This run uses the IHP SG13G2 PDK with a modified .lib file. The gates' delay, capacitance and power values were changed, so the results differ from those of the original IHP SG13G2. The other PDK files (.lef, .gds, wire RC) are unchanged.

File: src/rtl/data_ram_responder.sv
// data_ram_responder
//   Responder end of the core's load/store memory port. A byte-addressed,
//   little-endian data RAM that serves byte, halfword and word loads and
//   stores over a valid/ready request channel and returns exactly one
//   response per request, one cycle after acceptance. Loads are sign- or
//   zero-extended; illegal sizes, misaligned and out-of-range accesses are
//   rejected with rsp_error and never modify the RAM.
//
// Ports
//   clk          clock, all state updates on the rising edge
//   rst_n        asynchronous active-low reset (RAM contents are kept)
//   req_valid    request present
//   req_ready    responder can accept a request this cycle
//   req_write    1 = store, 0 = load
//   req_addr     byte address (WIDTH bits, compared in full for range)
//   req_size     0 = byte, 1 = halfword, 2 = word, 3 = illegal
//   req_unsigned loads only: 1 = zero-extend, 0 = sign-extend
//   req_wdata    right-aligned store data
//   rsp_valid    response present
//   rsp_ready    initiator accepts the response
//   rsp_rdata    extended load result; 0 for stores and errors
//   rsp_error    access was rejected
module data_ram_responder #(
    parameter int WIDTH    = 32,
    parameter int BYTE     = 8,
    parameter int RAM_SIZE = 128
) (
    input  logic             clk,
    input  logic             rst_n,
    input  logic             req_valid,
    output logic             req_ready,
    input  logic             req_write,
    input  logic [WIDTH-1:0] req_addr,
    input  logic [1:0]       req_size,
    input  logic             req_unsigned,
    input  logic [WIDTH-1:0] req_wdata,
    output logic             rsp_valid,
    input  logic             rsp_ready,
    output logic [WIDTH-1:0] rsp_rdata,
    output logic             rsp_error
);

    localparam int LANES = WIDTH / BYTE;
    localparam int DEPTH = RAM_SIZE / 4;
    localparam int AW    = $clog2(RAM_SIZE);
    localparam int SHW   = $clog2(WIDTH);
    localparam logic [WIDTH-1:0] RAM_LIMIT = WIDTH'(RAM_SIZE);

    typedef enum logic {
        IDLE,
        RESP
    } state_t;

    state_t state_q, state_d;

    logic                 accept;
    logic [WIDTH-1:0]     mem [DEPTH];
    logic [1:0]           lane;
    logic [AW-3:0]        word_idx;
    logic [SHW-1:0]       shift_amt;
    logic                 size_err, align_err, range_err, req_err;
    logic [WIDTH-1:0]     rd_word, rd_shifted, load_data, wr_data;
    logic [LANES-1:0]     byte_en;

    // ------------------------------------------------------------------
    // Handshake FSM. Next state is derived from req_valid/rsp_ready
    // directly rather than from 'accept' so req_ready does not feed back
    // into the block that produces it.
    // ------------------------------------------------------------------
    always_ff @(posedge clk or negedge rst_n) begin
        if (!rst_n) begin
            state_q <= IDLE;
        end else begin
            state_q <= state_d;
        end
    end

    always_comb begin
        state_d   = state_q;
        req_ready = 1'b0;
        rsp_valid = 1'b0;
        case (state_q)
            IDLE: begin
                req_ready = 1'b1;
                if (req_valid) begin
                    state_d = RESP;
                end
            end
            RESP: begin
                rsp_valid = 1'b1;
                // A new request may be taken in the same cycle the
                // current response drains.
                req_ready = rsp_ready;
                if (rsp_ready && !req_valid) begin
                    state_d = IDLE;
                end
            end
            default: begin
                state_d = IDLE;
            end
        endcase
    end

    assign accept = req_valid && req_ready;

    // ------------------------------------------------------------------
    // Address decode and access checks
    // ------------------------------------------------------------------
    assign lane      = req_addr[1:0];
    assign word_idx  = req_addr[AW-1:2];
    assign shift_amt = SHW'(lane) * SHW'(BYTE);

    assign size_err  = (req_size == 2'd3);
    assign align_err = ((req_size == 2'd1) && req_addr[0]) ||
                       ((req_size == 2'd2) && (req_addr[1:0] != 2'b00));
    assign range_err = (req_addr >= RAM_LIMIT);
    assign req_err   = size_err || align_err || range_err;

    // ------------------------------------------------------------------
    // Load path: shift the addressed lane(s) down to bit 0, then extend.
    // Word accesses are aligned, so the shift is zero for them.
    // ------------------------------------------------------------------
    assign rd_word    = mem[word_idx];
    assign rd_shifted = rd_word >> shift_amt;

    always_comb begin
        load_data = '0;
        case (req_size)
            2'd0: load_data = {{(WIDTH-BYTE){rd_shifted[BYTE-1] & ~req_unsigned}},
                               rd_shifted[BYTE-1:0]};
            2'd1: load_data = {{(WIDTH-2*BYTE){rd_shifted[2*BYTE-1] & ~req_unsigned}},
                               rd_shifted[2*BYTE-1:0]};
            default: load_data = rd_shifted;
        endcase
    end

    // ------------------------------------------------------------------
    // Store path: move the right-aligned store data up to the addressed
    // lane and enable only the lanes covered by the access size.
    // ------------------------------------------------------------------
    assign wr_data = req_wdata << shift_amt;

    always_comb begin
        byte_en = '0;
        case (req_size)
            2'd0:    byte_en = LANES'(1) << lane;
            2'd1:    byte_en = LANES'(3) << lane;
            2'd2:    byte_en = '1;
            default: byte_en = '0;
        endcase
    end

    // RAM contents are deliberately outside the reset domain.
    always_ff @(posedge clk) begin
        if (accept && req_write && !req_err) begin
            for (int unsigned i = 0; i < LANES; i++) begin
                if (byte_en[i]) begin
                    mem[word_idx][i*BYTE +: BYTE] <= wr_data[i*BYTE +: BYTE];
                end
            end
        end
    end

    // ------------------------------------------------------------------
    // Response registers: only loaded on acceptance, so they hold steady
    // under backpressure.
    // ------------------------------------------------------------------
    always_ff @(posedge clk or negedge rst_n) begin
        if (!rst_n) begin
            rsp_rdata <= '0;
            rsp_error <= 1'b0;
        end else if (accept) begin
            rsp_error <= req_err;
            rsp_rdata <= (req_err || req_write) ? '0 : load_data;
        end
    end

endmodule

File: config.mk
export PLATFORM = ihp-sg13g2
export DESIGN_NAME = data_ram_responder
export DESIGN_NICKNAME = d
export VERILOG_FILES = /design/src/rtl/data_ram_responder.sv
export SDC_FILE = /design/constraint.sdc
export NUM_CORES = 1
export LEC_CHECK = 0
export BUFFER_PORTS_ARGS = -buffer_cell sg13g2_buf_2
export CAP_MARGIN = 5
export CORE_UTILIZATION = 40
export DETAILED_ROUTE_END_ITERATION = 10
export GPL_TIMING_DRIVEN = 1
export LIB_FILES = /design/modified/sg13g2_stdcell_typ_1p20V_25C.lib
export SYNTH_ARGS = -nofsm -noshare
export SYNTH_HDL_FRONTEND = slang
export SYNTH_SLANG_ARGS = --single-unit
File: constraint.sdc
create_clock -name clk -period 3.1 [get_ports clk]
set_clock_uncertainty 0.05 [all_clocks]
set_input_delay 0.31 -clock clk [delete_from_list [all_inputs] [get_ports clk]]
set_output_delay 0.31 -clock clk [all_outputs]
set_load 0.005 [all_outputs]
File: ihp-sg13g2_excerpts/config.mk
# From ihp-sg13g2/config.mk (excerpt)
# The design's config.mk overrides what is set with ?=.
export DONT_USE_CELLS += \
sg13g2_lgcp_1 \
sg13g2_sighold \
sg13g2_slgcp_1 \
sg13g2_dfrbp_2
export IO_PLACER_V ?= Metal2
export IO_PLACER_H ?= Metal3
export CORE_MARGIN ?= 17.5
export PLACE_DENSITY ?= 0.65
export MIN_ROUTING_LAYER    ?= Metal2
export MAX_ROUTING_LAYER    ?= Metal5
File: ihp-sg13g2_excerpts/tech.lef
# From ihp-sg13g2/lef/sg13g2_tech.lef (excerpt)
LAYER Metal1
  TYPE ROUTING ;
  DIRECTION HORIZONTAL ;
  PITCH 0.42 ;
  WIDTH 0.16 ;
END Metal1
LAYER Metal2
  TYPE ROUTING ;
  DIRECTION VERTICAL ;
  PITCH 0.48 ;
  WIDTH 0.20 ;
END Metal2
LAYER Metal3
  TYPE ROUTING ;
  DIRECTION HORIZONTAL ;
  PITCH 0.42 ;
  WIDTH 0.20 ;
END Metal3
LAYER Metal4
  TYPE ROUTING ;
  DIRECTION VERTICAL ;
  PITCH 0.48 ;
  WIDTH 0.20 ;
END Metal4
LAYER Metal5
  TYPE ROUTING ;
  DIRECTION HORIZONTAL ;
  PITCH 0.42 ;
  WIDTH 0.20 ;
END Metal5
# From ihp-sg13g2/lef/sg13g2_stdcell.lef (excerpt)
SITE CoreSite
  CLASS CORE ;
  SIZE 0.48 BY 3.78 ;
END CoreSite
File: ihp-sg13g2_excerpts/setRC.tcl
# From ihp-sg13g2/setRC.tcl (excerpt)
# kohm/um and pF/um, for estimates until the routed wires are extracted.
set_layer_rc -layer Metal2 -resistance 2.53519E-03 -capacitance 1.69121E-04
set_layer_rc -layer Metal3 -resistance 1.54329E-03 -capacitance 1.82832E-04
set_layer_rc -layer Metal4 -resistance 6.31424E-04 -capacitance 1.66454E-04
set_layer_rc -layer Metal5 -resistance 6.84051E-04 -capacitance 8.57431E-05
set_wire_rc -signal -resistance 2.07259E-03 -capacitance 1.73072E-04
set_wire_rc -clock -resistance 2.48603E-03 -capacitance 1.44812E-04
File: ihp-sg13g2_excerpts/modified/cells.lib
/* modified .lib: these are not the original PDK's values */
/* Excerpt of the modified library that the flow read. Cells: for some kinds of gate, the type with
   the most instances after synthesis (run 1). It also covers part of the worst setup path after
   synthesis (run 1). Some of that path's arcs have their delay table, with only the index points
   near the path's slews and loads. Where several tables fit an arc's edges, the slowest sets its
   delay; tables that set no delay on this path are left out. The other tables are samples, cut to
   their first index points. Everything else is left out. */
/* /design/modified/sg13g2_stdcell_typ_1p20V_25C.lib (modified) */
library (sg13g2_stdcell_typ_1p20V_25C) {
  delay_model : table_lookup;
  capacitive_load_unit (1,pf);
  leakage_power_unit : "1pW";
  time_unit : "1ns";
  voltage_unit : "1V";
  nom_voltage : 1.2;
  power_lut_template (POWER_7x7ds1) {
    variable_1 : input_transition_time;
    variable_2 : total_output_net_capacitance;
  }
  lu_table_template (TIMING_DELAY_7x7ds1) {
    variable_1 : input_net_transition;
    variable_2 : total_output_net_capacitance;
  }
  power_lut_template (passive_POWER_7x1ds1) {
    variable_1 : input_transition_time;
  }
  cell (sg13g2_a21oi_1) {
    area : 9.072;
    pin (Y) {
      direction : "output";
      function : "!((A1*A2)+B1)";
      timing () {
        related_pin : "B1";
        timing_sense : negative_unate;
        timing_type : combinational;
        when : "(A1 * !A2)";
        cell_rise (TIMING_DELAY_7x7ds1) {
          index_1 ("0.0186, 0.0966, 0.174");
          index_2 ("0.001, 0.0234, 0.039");
          values ( \
            "0.0637226, 0.25615, 0.386582", \
            "0.102923, 0.306891, 0.437681", \
            "0.12681, 0.355281, 0.487434" \
          );
        }
      }
    }
    pin (A1) {
      direction : "input";
      capacitance : 0.00364684;
      rise_capacitance : 0.00361296;
      fall_capacitance : 0.00368072;
    }
    pin (A2) {
      direction : "input";
      capacitance : 0.00368988;
      rise_capacitance : 0.00374594;
      fall_capacitance : 0.00363382;
    }
    pin (B1) {
      direction : "input";
      capacitance : 0.00348273;
      rise_capacitance : 0.00356805;
      fall_capacitance : 0.00339743;
    }
  }
  cell (sg13g2_a221oi_1) {
    area : 14.5152;
    pin (Y) {
      direction : "output";
      function : "!((A1*A2)+(B1*B2)+C1)";
      timing () {
        related_pin : "B1";
        timing_sense : negative_unate;
        timing_type : combinational;
        when : "(A1 * !A2 * B2 * !C1)";
        cell_rise (TIMING_DELAY_7x7ds1) {
          index_1 ("0.0186, 0.0966");
          index_2 ("0.001, 0.0234");
          values ( \
            "0.137427, 0.426574", \
            "0.175831, 0.469368" \
          );
        }
      }
    }
    pin (A1) {
      direction : "input";
      capacitance : 0.00358953;
      rise_capacitance : 0.00355891;
      fall_capacitance : 0.00362014;
    }
    pin (A2) {
      direction : "input";
      capacitance : 0.00363299;
      rise_capacitance : 0.00369142;
      fall_capacitance : 0.00357457;
    }
    pin (B1) {
      direction : "input";
      capacitance : 0.00353868;
      rise_capacitance : 0.00352861;
      fall_capacitance : 0.00354875;
    }
    pin (B2) {
      direction : "input";
      capacitance : 0.00365491;
      rise_capacitance : 0.00373315;
      fall_capacitance : 0.00357669;
    }
    pin (C1) {
      direction : "input";
      capacitance : 0.00345564;
      rise_capacitance : 0.00354938;
      fall_capacitance : 0.0033619;
    }
  }
  cell (sg13g2_a22oi_1) {
    area : 10.8486;
    cell_leakage_power : 159.695;
    pin (Y) {
      direction : "output";
      function : "!((A1*A2)+(B1*B2))";
    }
    pin (A1) {
      direction : "input";
      capacitance : 0.00375537;
      rise_capacitance : 0.00372749;
      fall_capacitance : 0.00378325;
    }
    pin (A2) {
      direction : "input";
      capacitance : 0.00374578;
      rise_capacitance : 0.00380794;
      fall_capacitance : 0.00368364;
    }
    pin (B1) {
      direction : "input";
      capacitance : 0.00367582;
      rise_capacitance : 0.00384181;
      fall_capacitance : 0.00350985;
    }
    pin (B2) {
      direction : "input";
      capacitance : 0.00364862;
      rise_capacitance : 0.00372534;
      fall_capacitance : 0.00357192;
    }
  }
  cell (sg13g2_and2_1) {
    area : 9.072;
    cell_leakage_power : 119.721;
    pin (X) {
      direction : "output";
      function : "(A*B)";
      timing () {
        related_pin : "A";
        timing_sense : positive_unate;
        timing_type : combinational;
        cell_rise (TIMING_DELAY_7x7ds1) {
          index_1 ("0.0186, 0.0966, 0.174");
          index_2 ("0.001, 0.0234, 0.039");
          values ( \
            "0.0928165, 0.189115, 0.250299", \
            "0.137882, 0.235543, 0.296621", \
            "0.167455, 0.266273, 0.327667" \
          );
        }
      }
    }
    pin (A) {
      direction : "input";
      capacitance : 0.00289852;
      rise_capacitance : 0.00290058;
      fall_capacitance : 0.00289644;
    }
    pin (B) {
      direction : "input";
      capacitance : 0.00289118;
      rise_capacitance : 0.00295203;
      fall_capacitance : 0.00283032;
    }
  }
  cell (sg13g2_buf_1) {
    area : 7.2576;
    cell_leakage_power : 112.523;
    pin (X) {
      direction : "output";
      function : "A";
    }
    pin (A) {
      direction : "input";
      capacitance : 0.00181071;
      rise_capacitance : 0.00183418;
      fall_capacitance : 0.00178724;
    }
  }
  cell (sg13g2_buf_16) {
    area : 45.36;
    pin (X) {
      direction : "output";
      function : "A";
      timing () {
        related_pin : "A";
        timing_sense : positive_unate;
        timing_type : combinational;
        cell_rise (TIMING_DELAY_7x7ds1) {
          index_1 ("0.0186, 0.0966");
          index_2 ("0.001, 0.3744, 0.624");
          values ( \
            "0.0548502, 0.127343, 0.170523", \
            "0.0917378, 0.1654, 0.208489" \
          );
        }
      }
    }
    pin (A) {
      direction : "input";
      capacitance : 0.0136399;
      rise_capacitance : 0.0138686;
      fall_capacitance : 0.0134112;
    }
  }
  cell (sg13g2_buf_2) {
    area : 9.072;
    pin (X) {
      direction : "output";
      function : "A";
      timing () {
        related_pin : "A";
        timing_sense : positive_unate;
        timing_type : combinational;
        cell_rise (TIMING_DELAY_7x7ds1) {
          index_1 ("0.0186, 0.0966, 0.174");
          index_2 ("0.001, 0.0468, 0.078, 0.1296");
          values ( \
            "0.0549469, 0.123678, 0.166568, 0.23708", \
            "0.0916382, 0.161429, 0.204271, 0.274734", \
            "0.115378, 0.18662, 0.229529, 0.300079" \
          );
        }
      }
    }
    pin (A) {
      direction : "input";
      capacitance : 0.00209541;
      rise_capacitance : 0.0021304;
      fall_capacitance : 0.00206042;
    }
  }
  cell (sg13g2_dfrbpq_1) {
    area : 48.9888;
    cell_leakage_power : 352.256;
    pin (Q) {
      direction : "output";
      function : "IQ";
      timing () {
        related_pin : "CLK";
        timing_sense : non_unate;
        timing_type : rising_edge;
        cell_rise (TIMING_DELAY_7x7ds1) {
          index_1 ("0.0186, 0.0966");
          index_2 ("0.001, 0.0234, 0.039");
          values ( \
            "0.157875, 0.223772, 0.267521", \
            "0.195822, 0.262299, 0.306165" \
          );
        }
      }
    }
    pin (CLK) {
      direction : "input";
      capacitance : 0.00310204;
      rise_capacitance : 0.00332567;
      fall_capacitance : 0.00284114;
      internal_power () {
        rise_power (passive_POWER_7x1ds1) {
          index_1 ("0.0186, 0.0966");
          values ( \
            "0.0111573, 0.0107671" \
          );
        }
      }
    }
    pin (D) {
      direction : "input";
      capacitance : 0.00158997;
      rise_capacitance : 0.00157867;
      fall_capacitance : 0.00160129;
    }
    pin (RESET_B) {
      direction : "input";
      capacitance : 0.00569706;
      rise_capacitance : 0.00570818;
      fall_capacitance : 0.00568779;
    }
    ff (IQ,IQN) {
      clear : "RESET_B'";
      clocked_on : "CLK";
      next_state : "D";
    }
  }
  cell (sg13g2_inv_1) {
    area : 5.4432;
    cell_leakage_power : 61.7431;
    pin (Y) {
      direction : "output";
      function : "!(A)";
      timing () {
        related_pin : "A";
        timing_sense : negative_unate;
        timing_type : combinational;
        cell_rise (TIMING_DELAY_7x7ds1) {
          index_1 ("0.0186, 0.0966");
          index_2 ("0.001, 0.0234");
          values ( \
            "0.0292019, 0.120554", \
            "0.0565634, 0.180878" \
          );
        }
      }
    }
    pin (A) {
      direction : "input";
      capacitance : 0.00312552;
      rise_capacitance : 0.00318193;
      fall_capacitance : 0.00306912;
    }
  }
  cell (sg13g2_mux2_1) {
    area : 18.144;
    cell_leakage_power : 224.168;
    pin (X) {
      direction : "output";
      function : "(!S*A0)+(S*A1)";
    }
    pin (A0) {
      direction : "input";
      capacitance : 0.00269713;
      rise_capacitance : 0.00273832;
      fall_capacitance : 0.00265594;
    }
    pin (A1) {
      direction : "input";
      capacitance : 0.00279807;
      rise_capacitance : 0.00283909;
      fall_capacitance : 0.00275705;
    }
    pin (S) {
      direction : "input";
      capacitance : 0.0048988;
      rise_capacitance : 0.00494369;
      fall_capacitance : 0.00485391;
    }
  }
  cell (sg13g2_mux4_1) {
    area : 38.1024;
    pin (X) {
      direction : "output";
      function : "(A0*(!S0*!S1))+(A1*(S0*!S1))+(A2*(!S0*S1))+(A3*(S0*S1))";
      timing () {
        related_pin : "S0";
        timing_sense : negative_unate;
        timing_type : combinational;
        when : "(A2 * !A3 * S1)";
        cell_fall (TIMING_DELAY_7x7ds1) {
          index_1 ("0.174, 0.3294");
          index_2 ("0.001, 0.0234");
          values ( \
            "0.314219, 0.411884", \
            "0.359186, 0.45662" \
          );
        }
      }
    }
    pin (A0) {
      direction : "input";
      capacitance : 0.00269893;
      rise_capacitance : 0.0027411;
      fall_capacitance : 0.00265675;
    }
    pin (A1) {
      direction : "input";
      capacitance : 0.00267695;
      rise_capacitance : 0.00271653;
      fall_capacitance : 0.00263737;
    }
    pin (A2) {
      direction : "input";
      capacitance : 0.00269762;
      rise_capacitance : 0.00273812;
      fall_capacitance : 0.00265712;
    }
    pin (A3) {
      direction : "input";
      capacitance : 0.00275753;
      rise_capacitance : 0.00279689;
      fall_capacitance : 0.00271815;
    }
    pin (S0) {
      direction : "input";
      capacitance : 0.00800132;
      rise_capacitance : 0.00953574;
      fall_capacitance : 0.00646689;
    }
    pin (S1) {
      direction : "input";
      capacitance : 0.00486751;
      rise_capacitance : 0.0049211;
      fall_capacitance : 0.00481392;
    }
  }
  cell (sg13g2_nand2_1) {
    area : 7.2576;
    cell_leakage_power : 91.8075;
    pin (Y) {
      direction : "output";
      function : "!(A*B)";
      timing () {
        related_pin : "A";
        timing_sense : negative_unate;
        timing_type : combinational;
        cell_rise (TIMING_DELAY_7x7ds1) {
          index_1 ("0.0186, 0.0966, 0.174");
          index_2 ("0.001, 0.0234, 0.039");
          values ( \
            "0.0311237, 0.118999, 0.178232", \
            "0.0598767, 0.177433, 0.238779", \
            "0.0742256, 0.223732, 0.292405" \
          );
        }
      }
      internal_power () {
        related_pin : "B";
        rise_power (POWER_7x7ds1) {
          index_1 ("0.0186, 0.0966");
          index_2 ("0.001, 0.0234");
          values ( \
            "0.00251278, 0.00270283", \
            "0.00231626, 0.00252747" \
          );
        }
      }
    }
    pin (A) {
      direction : "input";
      capacitance : 0.00239532;
      rise_capacitance : 0.00242994;
      fall_capacitance : 0.0023607;
    }
    pin (B) {
      direction : "input";
      capacitance : 0.00247184;
      rise_capacitance : 0.0025697;
      fall_capacitance : 0.00237397;
    }
  }
  cell (sg13g2_nor2_1) {
    area : 7.2576;
    cell_leakage_power : 102.825;
    pin (Y) {
      direction : "output";
      function : "!(A+B)";
      timing () {
        related_pin : "A";
        timing_sense : negative_unate;
        timing_type : combinational;
        cell_rise (TIMING_DELAY_7x7ds1) {
          index_1 ("0.0186, 0.0966");
          index_2 ("0.001, 0.0234, 0.039");
          values ( \
            "0.070892, 0.29223, 0.443956", \
            "0.110882, 0.344828, 0.497064" \
          );
        }
      }
    }
    pin (A) {
      direction : "input";
      capacitance : 0.00276702;
      rise_capacitance : 0.00274108;
      fall_capacitance : 0.00279295;
    }
    pin (B) {
      direction : "input";
      capacitance : 0.00265634;
      rise_capacitance : 0.00272342;
      fall_capacitance : 0.00258926;
    }
  }
  cell (sg13g2_o21ai_1) {
    area : 9.072;
    cell_leakage_power : 89.9144;
    pin (Y) {
      direction : "output";
      function : "!((A1+A2)*B1)";
      timing () {
        related_pin : "B1";
        timing_sense : negative_unate;
        timing_type : combinational;
        when : "(!A1 * A2)";
        cell_fall (TIMING_DELAY_7x7ds1) {
          index_1 ("0.0966, 0.174, 0.3294, 0.6408");
          index_2 ("0.001, 0.0234");
          values ( \
            "0.0518319, 0.166554", \
            "0.0629801, 0.200645", \
            "0.0772433, 0.253213", \
            "0.0956394, 0.329034" \
          );
        }
      }
      internal_power () {
        related_pin : "B1";
        rise_power (POWER_7x7ds1) {
          index_1 ("0.0186, 0.0966");
          index_2 ("0.001, 0.0234");
          values ( \
            "0.00214041, 0.00278949", \
            "0.00194658, 0.00249118" \
          );
        }
      }
    }
    pin (A1) {
      direction : "input";
      capacitance : 0.00404586;
      rise_capacitance : 0.00415702;
      fall_capacitance : 0.0039347;
    }
    pin (A2) {
      direction : "input";
      capacitance : 0.00400872;
      rise_capacitance : 0.00423305;
      fall_capacitance : 0.00378439;
    }
    pin (B1) {
      direction : "input";
      capacitance : 0.00385156;
      rise_capacitance : 0.00395954;
      fall_capacitance : 0.00374357;
    }
  }
  cell (sg13g2_or2_1) {
    area : 9.072;
    cell_leakage_power : 98.8097;
    pin (X) {
      direction : "output";
      function : "(A+B)";
      timing () {
        related_pin : "A";
        timing_sense : positive_unate;
        timing_type : combinational;
        cell_rise (TIMING_DELAY_7x7ds1) {
          index_1 ("0.0186, 0.0966");
          index_2 ("0.001, 0.0234, 0.039");
          values ( \
            "0.0614397, 0.133352, 0.180694", \
            "0.101948, 0.174431, 0.22183" \
          );
        }
      }
    }
    pin (A) {
      direction : "input";
      capacitance : 0.002765;
      rise_capacitance : 0.00275442;
      fall_capacitance : 0.00277557;
    }
    pin (B) {
      direction : "input";
      capacitance : 0.00257277;
      rise_capacitance : 0.00263084;
      fall_capacitance : 0.0025147;
    }
  }
  cell (sg13g2_tiehi) {
    area : 7.2576;
    cell_leakage_power : 65.6147;
    pin (L_HI) {
      direction : "output";
      function : "1";
    }
  }
}
# results with the modified .lib
Yosys cells after proc, flatten, opt, wreduce, memory -nomap -nowiden
Memories as Yosys holds them, arrays and structs flattened.
Cells that the tools add are included.

word-level totals
  register bits = 34
  bits in writable memories = 1,024
  input bits = 72
  output and inout port bits = 35
  word-level logic and storage cells = 50
  memories kept = 1

memory list
  memory  words  bits a word  rd ports  clocked after memory_dff  write ports  line  text
  mem     32     32           1         0                         1            57    logic [WIDTH-1:0] mem [DEPTH];

cells by class
  magnitude comparators = 1
  eq/ne operators = 3
  shifts and indexed selects = 4
  multiplexer cells = 20
  bitwise logic cells = 4
  reduce and logical (&&, ||, !) cells = 14

operator list
  kind                                                   count
  one-hot mux 32 bit (2 select lines)                    1
  >= comparator 32 x 8 -> 1 bit (second input constant)  1
  two-way mux 32 bit                                     1
  << shifter 32 x 5 -> 32 bit                            1
  right shift 32 x 5 -> 32 bit                           1
  two-way mux 1 bit                                      15
  one-hot mux 4 bit (3 select lines)                     1
  logical AND 1 bit                                      6
  equality test 2 bit (second input constant)            2
  logical OR 1 bit                                       4
  one-hot mux 1 bit (2 select lines)                     2
  << shifter 1 x 2 -> 4 bit (first input constant)       1
  << shifter 2 x 2 -> 4 bit (first input constant)       1
  AND 1 bit                                              2
  equality test 2 x 1 -> 1 bit (second input constant)   1
  zero test 1 bit                                        2
  zero test 2 bit                                        1
  inverter 1 bit                                         2
  nonzero test 2 bit                                     1

Logic depth before layout (Yosys ltp)
Gate-level depths: netlist (run 1).

  word-level depth = 9
  gate-level depth with buffers = 15
  depth with buffers taken out = 8

Worst setup path before layout (run 1)
OpenSTA, ideal clock, no wires.

  path type = input to register
  from = input port req_addr[2]
  to = register rsp_rdata[1]
  setup time = 127 ps
  arrival time = 2,119 ps
  required time = 2,923 ps
  setup slack = 804 ps
  stages on the path = 11
  path buffers = 6
  cells stage by stage = buf_16 buf_4 buf_2 buf_4 buf_2 buf_2 mux4_1 a221oi_1 o21ai_1 a21oi_1 o21ai_1

between the ends
  cells in the longest elaborated chain, start to end = 4
  elaborated cells between the ends (all ways) = 7
  those cells by class = 1 x order compare; 1 x shift; 2 x mux; 2 x reduce/logical; 1 x memory

RTL lines
  what                                                                        line      text
  from (decl)                                                                 33        input logic [WIDTH-1:0] req_addr,
  memory read (32 x 32 bit) or >= comparator 32 x 8 -> 1 bit (tied branches)  -
  right shift 32 x 5 -> 32 bit or logical OR 1 bit (tied branches)            124, 117
  one-hot mux 32 bit (2 select lines) or logical OR 1 bit (tied branches)     128, 174
  two-way mux 32 bit *                                                        174       rsp_rdata <= (req_err || req_write) ? '0 : load_data;
  to (signal assigned)                                                        174
  to (decl)                                                                   39        output logic [WIDTH-1:0] rsp_rdata,

Every way passes the cells marked *; elsewhere a longest branch is shown, timed or not.
A chain may end at the register's enable or synchronous reset.

Worst setup path after layout (run 1)
  from = input port req_addr[2]
  to = register rsp_rdata[30]

between the ends
  cells in the longest elaborated chain, start to end = 5
  elaborated cells between the ends (all ways) = 9
  those cells by class = 1 x order compare; 1 x shift; 2 x mux; 2 x bitwise; 2 x reduce/logical; 1 x memory

RTL lines
  what                                 line      text
  memory read (32 x 32 bit)            -
  right shift 32 x 5 -> 32 bit         124       assign rd_shifted = rd_word >> shift_amt;
  AND 1 bit (on tied branches)         131, 129
  one-hot mux 32 bit (2 select lines)  128       case (req_size)
  two-way mux 32 bit *                 174

Marked as above.

The excerpt's cells in the synthesized netlist (run 1)
instances and area
  library cell                   count  area (µm²)
  nand2_1                        1,140  8,273.7
  dfrbpq_1                       1,058  51,830.2
  o21ai_1                        1,045  9,480.2
  mux2_1                         336    6,096.4
  buf_1                          198    1,437.0
  a22oi_1                        146    1,583.9
  mux4_1                         106    4,038.9
  buf_2                          92     834.6
  a21oi_1                        39     353.8
  nor2_1                         36     261.3
  and2_1                         31     281.2
  buf_16                         28     1,270.1
  inv_1                          15     81.6
  a221oi_1                       9      130.6
  or2_1                          4      36.3
  tiehi                          1      7.3
  types not in the excerpt (18)  666    8,945.0
  total                          4,950  94,942.0

Worst setup path after synthesis (run 1), arc by arc
OpenSTA, ideal clock, no wires.

launch
  path type = input to register
  arrival at the input port = 0.3100 ns

arc by arc
  library cell  arc      edge in and out  slew at the input (ns)  output load (pF)  cell delay (ns)
  buf_16        A to X   rise to rise     0.0000                  0.0404            0.0537
  buf_4         A to X   rise to rise     0.0227                  0.0707            0.1274
  buf_2         A to X   rise to rise     0.0836                  0.0704            0.1876
  buf_4         A to X   rise to rise     0.1490                  0.0787            0.1944
  buf_2         A to X   rise to rise     0.0933                  0.0784            0.2032
  buf_2         A to X   rise to rise     0.1647                  0.0954            0.2502
  mux4_1        S0 to X  rise to fall     0.1986                  0.0036            0.3325
  a221oi_1      B1 to Y  fall to rise     0.0515                  0.0040            0.1921
  o21ai_1       B1 to Y  rise to fall     0.1769                  0.0034            0.0781
  a21oi_1       B1 to Y  fall to rise     0.0601                  0.0042            0.1126
  o21ai_1       A1 to Y  rise to fall     0.0981                  0.0016            0.0771

at the end point
  arrival time = 2.1189 ns
  required time = 2.9229 ns
  setup slack = 0.8041 ns

# results with the modified .lib
==> flow_summary.ini, run 1 <==
[setup_path]
crit_start = req_addr[2]
ff2ff_path_depth = 8
rr_endpoint = rsp_rdata[22]
critical_path_peak_fanout = 8
regToRegSetupSlack_ns = 0.34
required_ns = 3.30
worstPathArrival_ns = 3.25
cp-start-kind = primary input
crit_type = in2reg
end_kind = flop
rr_startpoint = state_q

[clock_tree]
cts_buffers = 182
root_buffer = buf_16
postCtsHoldBufs = 0
cts_sinks = 1058
cts_htree_levels = 5
cts_tree = built
cts_buffer_depth = 4
clk_latency_ns = 0.39
clkTransAtPathRegs_ns = 0.02

[die]
rows = 128
die_h_um = 522
dieArea_um2 = 273000
n_tap_cell = 0
start_util_pct = 40.3
ios = 107
die_w_um = 522
coreArea_um2 = 235000

[sta]
rsz0062_at_grt = no
post-route-period-util_pct = 98.4
period_needed_ns = 3.05
drv_fanout = 1
drv_slew = 0
finalWorstSetupSlack_ns = 0.0496
slew_headroom_pct = 48.6
max_freq_ghz = 0.328
worst_slew_pin_slew_ns = 1.29
hold_violations = 0
setup_viol = 0

[routing]
drt-pass1-iter-count = 6
drc = 0
drt_iter0_markers = 2655
wl_per_cell_um = 33.4
postRouteWirelength_mm = 220
routed_via_density = 6.11
ant_nets = 0
via_count = 40231

[synth]
syn_inst = 4950
ys_ff_latch = 1058
ys_seq_area_share_pct = 54.6
syn-cell-area_um2 = 94900
synth_cell_types = 34
synth_top_cell_by_area = dfrbpq_1
synth_top_area_share_pct = 54.6
ys_warn_count = 1
synth_area_leaders = dfrbpq_1, o21ai_1, nand2_1
synth-main-ff-cell = dfrbpq_1
synth_area_per_cell_um2 = 19.2

[grt]
antenna_found_initial = 0
grt_pass1_wl_mm = 317
grt_pass1_vias = 40468
track_usage_pct = 10.2
grt_max_degree = 17
grt-ovfl-total = 0

[pwr]
p_leak_nw = 9190
totalPowerFinal_w = 0.0336
ir_drop_v = 0.0144
powerDensity_nw_per_um2 = 305

[min_path]
hold_path_startpoint = req_valid
hold-path-cell-count = 2
min_path_type = in2reg
hold_path_end = state_q

[placed_design]
place_congestion = 0.556
dp_hpwl_mm = 176
port_buffers = 106
dp_slack_ns = -0.587
placed_cells = 6394

[final_layout]
finish.net_count = 6652
final_layout_size_suffix_gt1_share_pct = 8.44
synthToLayoutAreaGrowth_pct = 16.2
antennaDiodeCount = 0
instances_no_fill = 6585

[outcome]
failed_checks = max-fanout violations
outcome = finished with violations

[flow_run]
cap_violations = 0
-- cells by family (layout without fill, tap and decap cells) --
| logic type | count (synthesis) | after routing | share of synthesized area (%) |
|---|---|---|---|
| compound gates | 1243 | 1243 | 12.2 |
| simple gates | 1606 | 1606 | 13.6 |
| mux | 442 | 442 | 10.7 |
| buf+inv | 600 | 1212 | 8.87 |
| flops | 1058 | 1058 | 54.6 |
| other cells | 1 | 1024 | 0.00764 |
-- cells in the final DEF, fill, tap and decap left out --
cell	instances
a21o_1	1
a21oi_1	39
a21oi_2	3
a221oi_1	9
a22oi_1	146
and2_1	31
and3_1	2
and4_1	6
buf_1	792
buf_16	188
buf_2	214
buf_4	1
buf_8	1
dfrbpq_1	1058
inv_1	15
inv_2	1
mux2_1	336
mux4_1	106
nand2_1	1140
nand2_2	115
nand2b_1	17
nand3_1	120
nand3b_1	2
nand4_1	60
nor2_1	36
nor2_2	27
nor2b_1	14
nor3_1	9
nor4_1	16
nor4_2	6
o21ai_1	1045
or2_1	4
or3_1	1
tiehi	1024
-- synth_stat cells, types with 14 or more instances --
cell type / n
nand2_1: 1140
buf_16: 28
nor4_1: 17
a21oi_1: 39
o21ai_1: 1045
nand4_1: 60
nor2_2: 27
buf_8: 102
buf_1: 198
nand2b_1: 17
buf_4: 164
inv_1: 15
nor2b_1: 14
and2_1: 31
nor2_1: 36
nand3_1: 120
mux2_1: 336
dfrbpq_1: 1058
mux4_1: 106
nand2_2: 115
a22oi_1: 146
buf_2: 92
-- power by group --
part | internal [W] | switching (W)
Clock | 0.00947 | 0.00424
Sequential | 0.0187 | 0.000000219
Combinational | 0.000395 | 0.000794
Total | 0.0285 | 0.00504
-- layout make-up --
cell class	count	area [um^2]
inverter	16	88.9
clock buffer	189	8550
tie	1024	7430
fill	13532	125000
multi-input combinational	3291	34700
timing repair buffer	1007	7700
sequential	1058	51800
-- worst max-delay path, cell delays in order --
cell,delay (ns)
buf_2,0.14
buf_2,0.15
nor2b_1,0.09
buf_1,0.14
buf_1,0.15
buf_1,0.16
nand3_1,0.11
nand4_1,0.32
nor4_2,0.57
buf_2,0.20
a22oi_1,0.16
and2_1,0.17
a22oi_1,0.19
buf_2,0.18
buf_1,0.13
nand2_2,0.07
-- sequential cells by signal (all words and copies together), names as in the netlist --
register / cells
mem: 1024
state_q: 1
rsp_rdata: 32
rsp_error: 1
-- through the flow --
stage | cell area, um^2 | hold WS [ns] | util (%) | setup TNS (ns)
3_3_place_gp | 102000 | 0.237 | 43.2 | -12.66
3_5_place_dp | 102000 | 0.243 | 43.2 | -12.20
2_1_floorplan | 102000 | 0.227 | - | 0
5_1_grt | 110000 | 0.0122 | 46.8 | 0
4_1_cts | 110000 | 0.00213 | 46.8 | 0
6_report | 110000 | 0.0849 | 46.8 | 0
-- worst max-delay path by stage --
stage | to | cells after the start
after CTS | rsp_rdata[30] | 15
after global routing | rsp_rdata[20] | 17
after global placement | rsp_rdata[16] | 14
after floorplan | rsp_rdata[1] | 11
final | rsp_rdata[30] | 16
after detailed placement | rsp_rdata[30] | 15
-- timing repair --
action	CTS	global route
pin swaps	0	2
setup endpoints to repair	18	9
setup buffers	0	2
gates resized for setup	1	4
-- routing by layer --
layer / vias up / GRT usage (%) / routed length (um)
Metal4: 26 / 0.548 / 10600
Metal5: - / 0.135 / 898
Metal3: 1111 / 17.3 / 102000
Metal1: 20223 / - / -
Metal2: 18871 / 23.2 / 106000
(Power assumes the default switching activity.)
==> inputs of run 2 (changes only) <==
Settings changed: CELL_PAD_IN_SITES_DETAIL_PLACEMENT set to 1, CELL_PAD_IN_SITES_GLOBAL_PLACEMENT set to 2, PLACE_DENSITY_LB_ADDON set to 0.1.
# results with the modified .lib
==> run 2 against run 1 <==
Final area grew 1.8%. Clock-buffer cell count shrank 2. Die area unchanged. The flow finishes with violations (max-fanout violations, negative setup slack). First-iteration DRC count decreased by 19%. Critical endpoint is now rsp_rdata[28].
==> flow_summary.ini, run 2 (same netlist as run 1, synthesis figures left out) <==
[grt]
grt_max_degree = 17
antenna_found_initial = 6
grt_pass1_wl_mm = 353
grt-ovfl-total = 0
track_usage_pct = 11.6
grt_pass1_vias = 42705

[setup_path]
crit_chain = buf_2, nor2b_2, buf_1, buf_1, buf_1, nand3_1, nand4_1, nor4_2, buf_2, a22oi_1, and2_1, a22oi_1, buf_2, buf_2, nand2_1
path_buf_inv = 7
slowest_stage = nor4_2
end_kind = flop
crit_type = in2reg
crit_family = simple AND/OR/NAND/NOR gates
crit_cells = 15
worst_path_most_repeated_cell = buf_2
critical_path_peak_fanout = 8
worstPathArrival_ns = 3.39
cpPeakStageDelay_ns = 0.76
required_ns = 3.31
ff2ff_path_depth = 11
cp-start-kind = primary input

[pwr]
swShare_pct = 15.3
totalPowerFinal_w = 0.0337
pwr-share-clk_pct = 40.8
p_seq_share_pct = 55.5
power_frac_comb_pct = 3.7
internal-power_w = 0.0285
p_leak_nw = 8430
powerDensity_nw_per_um2 = 300
ir_drop_v = 0.0110
switching_power_w = 0.00516

[placed_design]
place_congestion = 0.509
placed_cells = 6597
dp_hpwl_mm = 200
port_buffers = 106

[final_layout]
antennaDiodeCount = 0
most-common-layout-cells = nand2_1, dfrbpq_1, o21ai_1
postLayoutCoreUtil_pct = 47.7
instances_no_fill = 6789
regMostFlops = mem
fillers = 15501
largest_reg_flops = 1024
layout_commonest_cell = nand2_1
finish.net_count = 6857
final_layout_size_suffix_gt1_share_pct = 12.0
synthToLayoutAreaGrowth_pct = 18.2
reg_top3 = mem x1024, rsp_rdata x32

[routing]
wl_per_cell_um = 36.8
drc = 0
drt-pass1-iter-count = 5
postRouteWirelength_mm = 250
routed_via_density = 5.94
ant_nets = 0
drt_iter0_markers = 2155
via_count = 40312

[sta]
post-route-period-util_pct = 102
drv_slew = 0
max_freq_ghz = 0.315
drv_fanout = 1
rsz0062_at_grt = no
period_needed_ns = 3.18
fin_hold_ws_ns = 0.171
slew_headroom_pct = 68.6
setup_viol = 13
worst_slew_pin_slew_ns = 0.786
finalWorstSetupSlack_ns = -0.0772
hold_violations = 0

[clock_tree]
clk_latency_ns = 0.40
clkTransAtPathRegs_ns = 0.02
cts_buffer_depth = 4
cts_htree_levels = 5
cts_tree = built
cts_buffers = 182
root_buffer = buf_16
cts_sinks = 1058

[die]
dieArea_um2 = 273000
coreArea_um2 = 235000
die_h_um = 522
rows = 128
n_tap_cell = 0
die_w_um = 522
ios = 107
start_util_pct = 40.3

[flow_run]
cap_violations = 0

[outcome]
failed_checks = max-fanout violations, negative setup slack
outcome = finished with violations

[min_path]
min_path_type = in2async
[run 2: changes by cell type in the layout (fill, tap and decap cells not counted)]
cell / before / now
inv_8: 0 / 1
nor2b_1: 14 / 11
buf_16: 188 / 187
buf_2: 214 / 472
nor4_1: 16 / 15
nor2b_2: 0 / 3
buf_8: 1 / 0
dlygate4sd3_1: 0 / 1
buf_1: 792 / 738
nor4_2: 6 / 7
[run 2: power by group through the flow]
stage | clock (W) | combinational, W | sequential, W
finish | 0.0137 | 0.00124 | 0.0187
CTS | 0.0138 | 0.00123 | 0.0187
floorplan | 0 | 0.000807 | 0.0188
global route | 0.0143 | 0.00135 | 0.0187
global placement | 0 | 0.00123 | 0.0188
detailed placement | 0 | 0.00123 | 0.0188
[run 2: final timing paths]
path	to	slack, ns	from
max	rsp_rdata[28]	-0.08	req_addr[4]
max in group asynchronous	rsp_rdata[7]	2.07	rst_n
max reg2reg	rsp_rdata[28]	0.38	mem[19][15]
min in group clk	state_q	0.20	rsp_ready
min reg2reg	mem[15][13]	0.25	mem[15][13]
min	rsp_rdata[30]	0.17	rst_n
[run 2: repair_timing]
item                       in CTS  in global routing
setup buffers                   0                  3
pin swaps                       1                  3
hold buffers                    1                  0
setup endpoints to repair      26                109
hold endpoints to repair        1                  0
gates resized for setup         2                  9
[run 2: final cells by class]
type                    instances  area [um^2]  share of cell area, %
clock inverters                 1         18.1                 0.0162
clock buffers                 187         8480                   7.56
inverters                      16         88.9                 0.0792
tie cells                    1024         7430                   6.62
flip-flops and latches       1058        51800                   46.2
multi-input cells            3291        34700                   30.9
repair buffers               1212         9670                   8.61
[run 2: routing by layer]
layer | track usage (%) | routed length (um) | vias to the layer above
Metal1 | - | - | 20660
Metal2 | 26.8 | 126000 | 19026
Metal3 | 19.9 | 116000 | 615
Metal4 | 0.332 | 6630 | 11
Metal5 | 0 | 122 | -
[run 2: stage by stage]
stage / area (um^2) / setup TNS, ns / worst slack [ns]
floorplan: 102000 / 0 / 0.804
global placement: 104000 / -126.84 / -0.955
detailed placement: 104000 / -158.25 / -0.883
CTS: 112000 / 0 / 0.0104
global route: 112000 / 0 / 0.000778
finish: 112000 / -0.659 / -0.0772
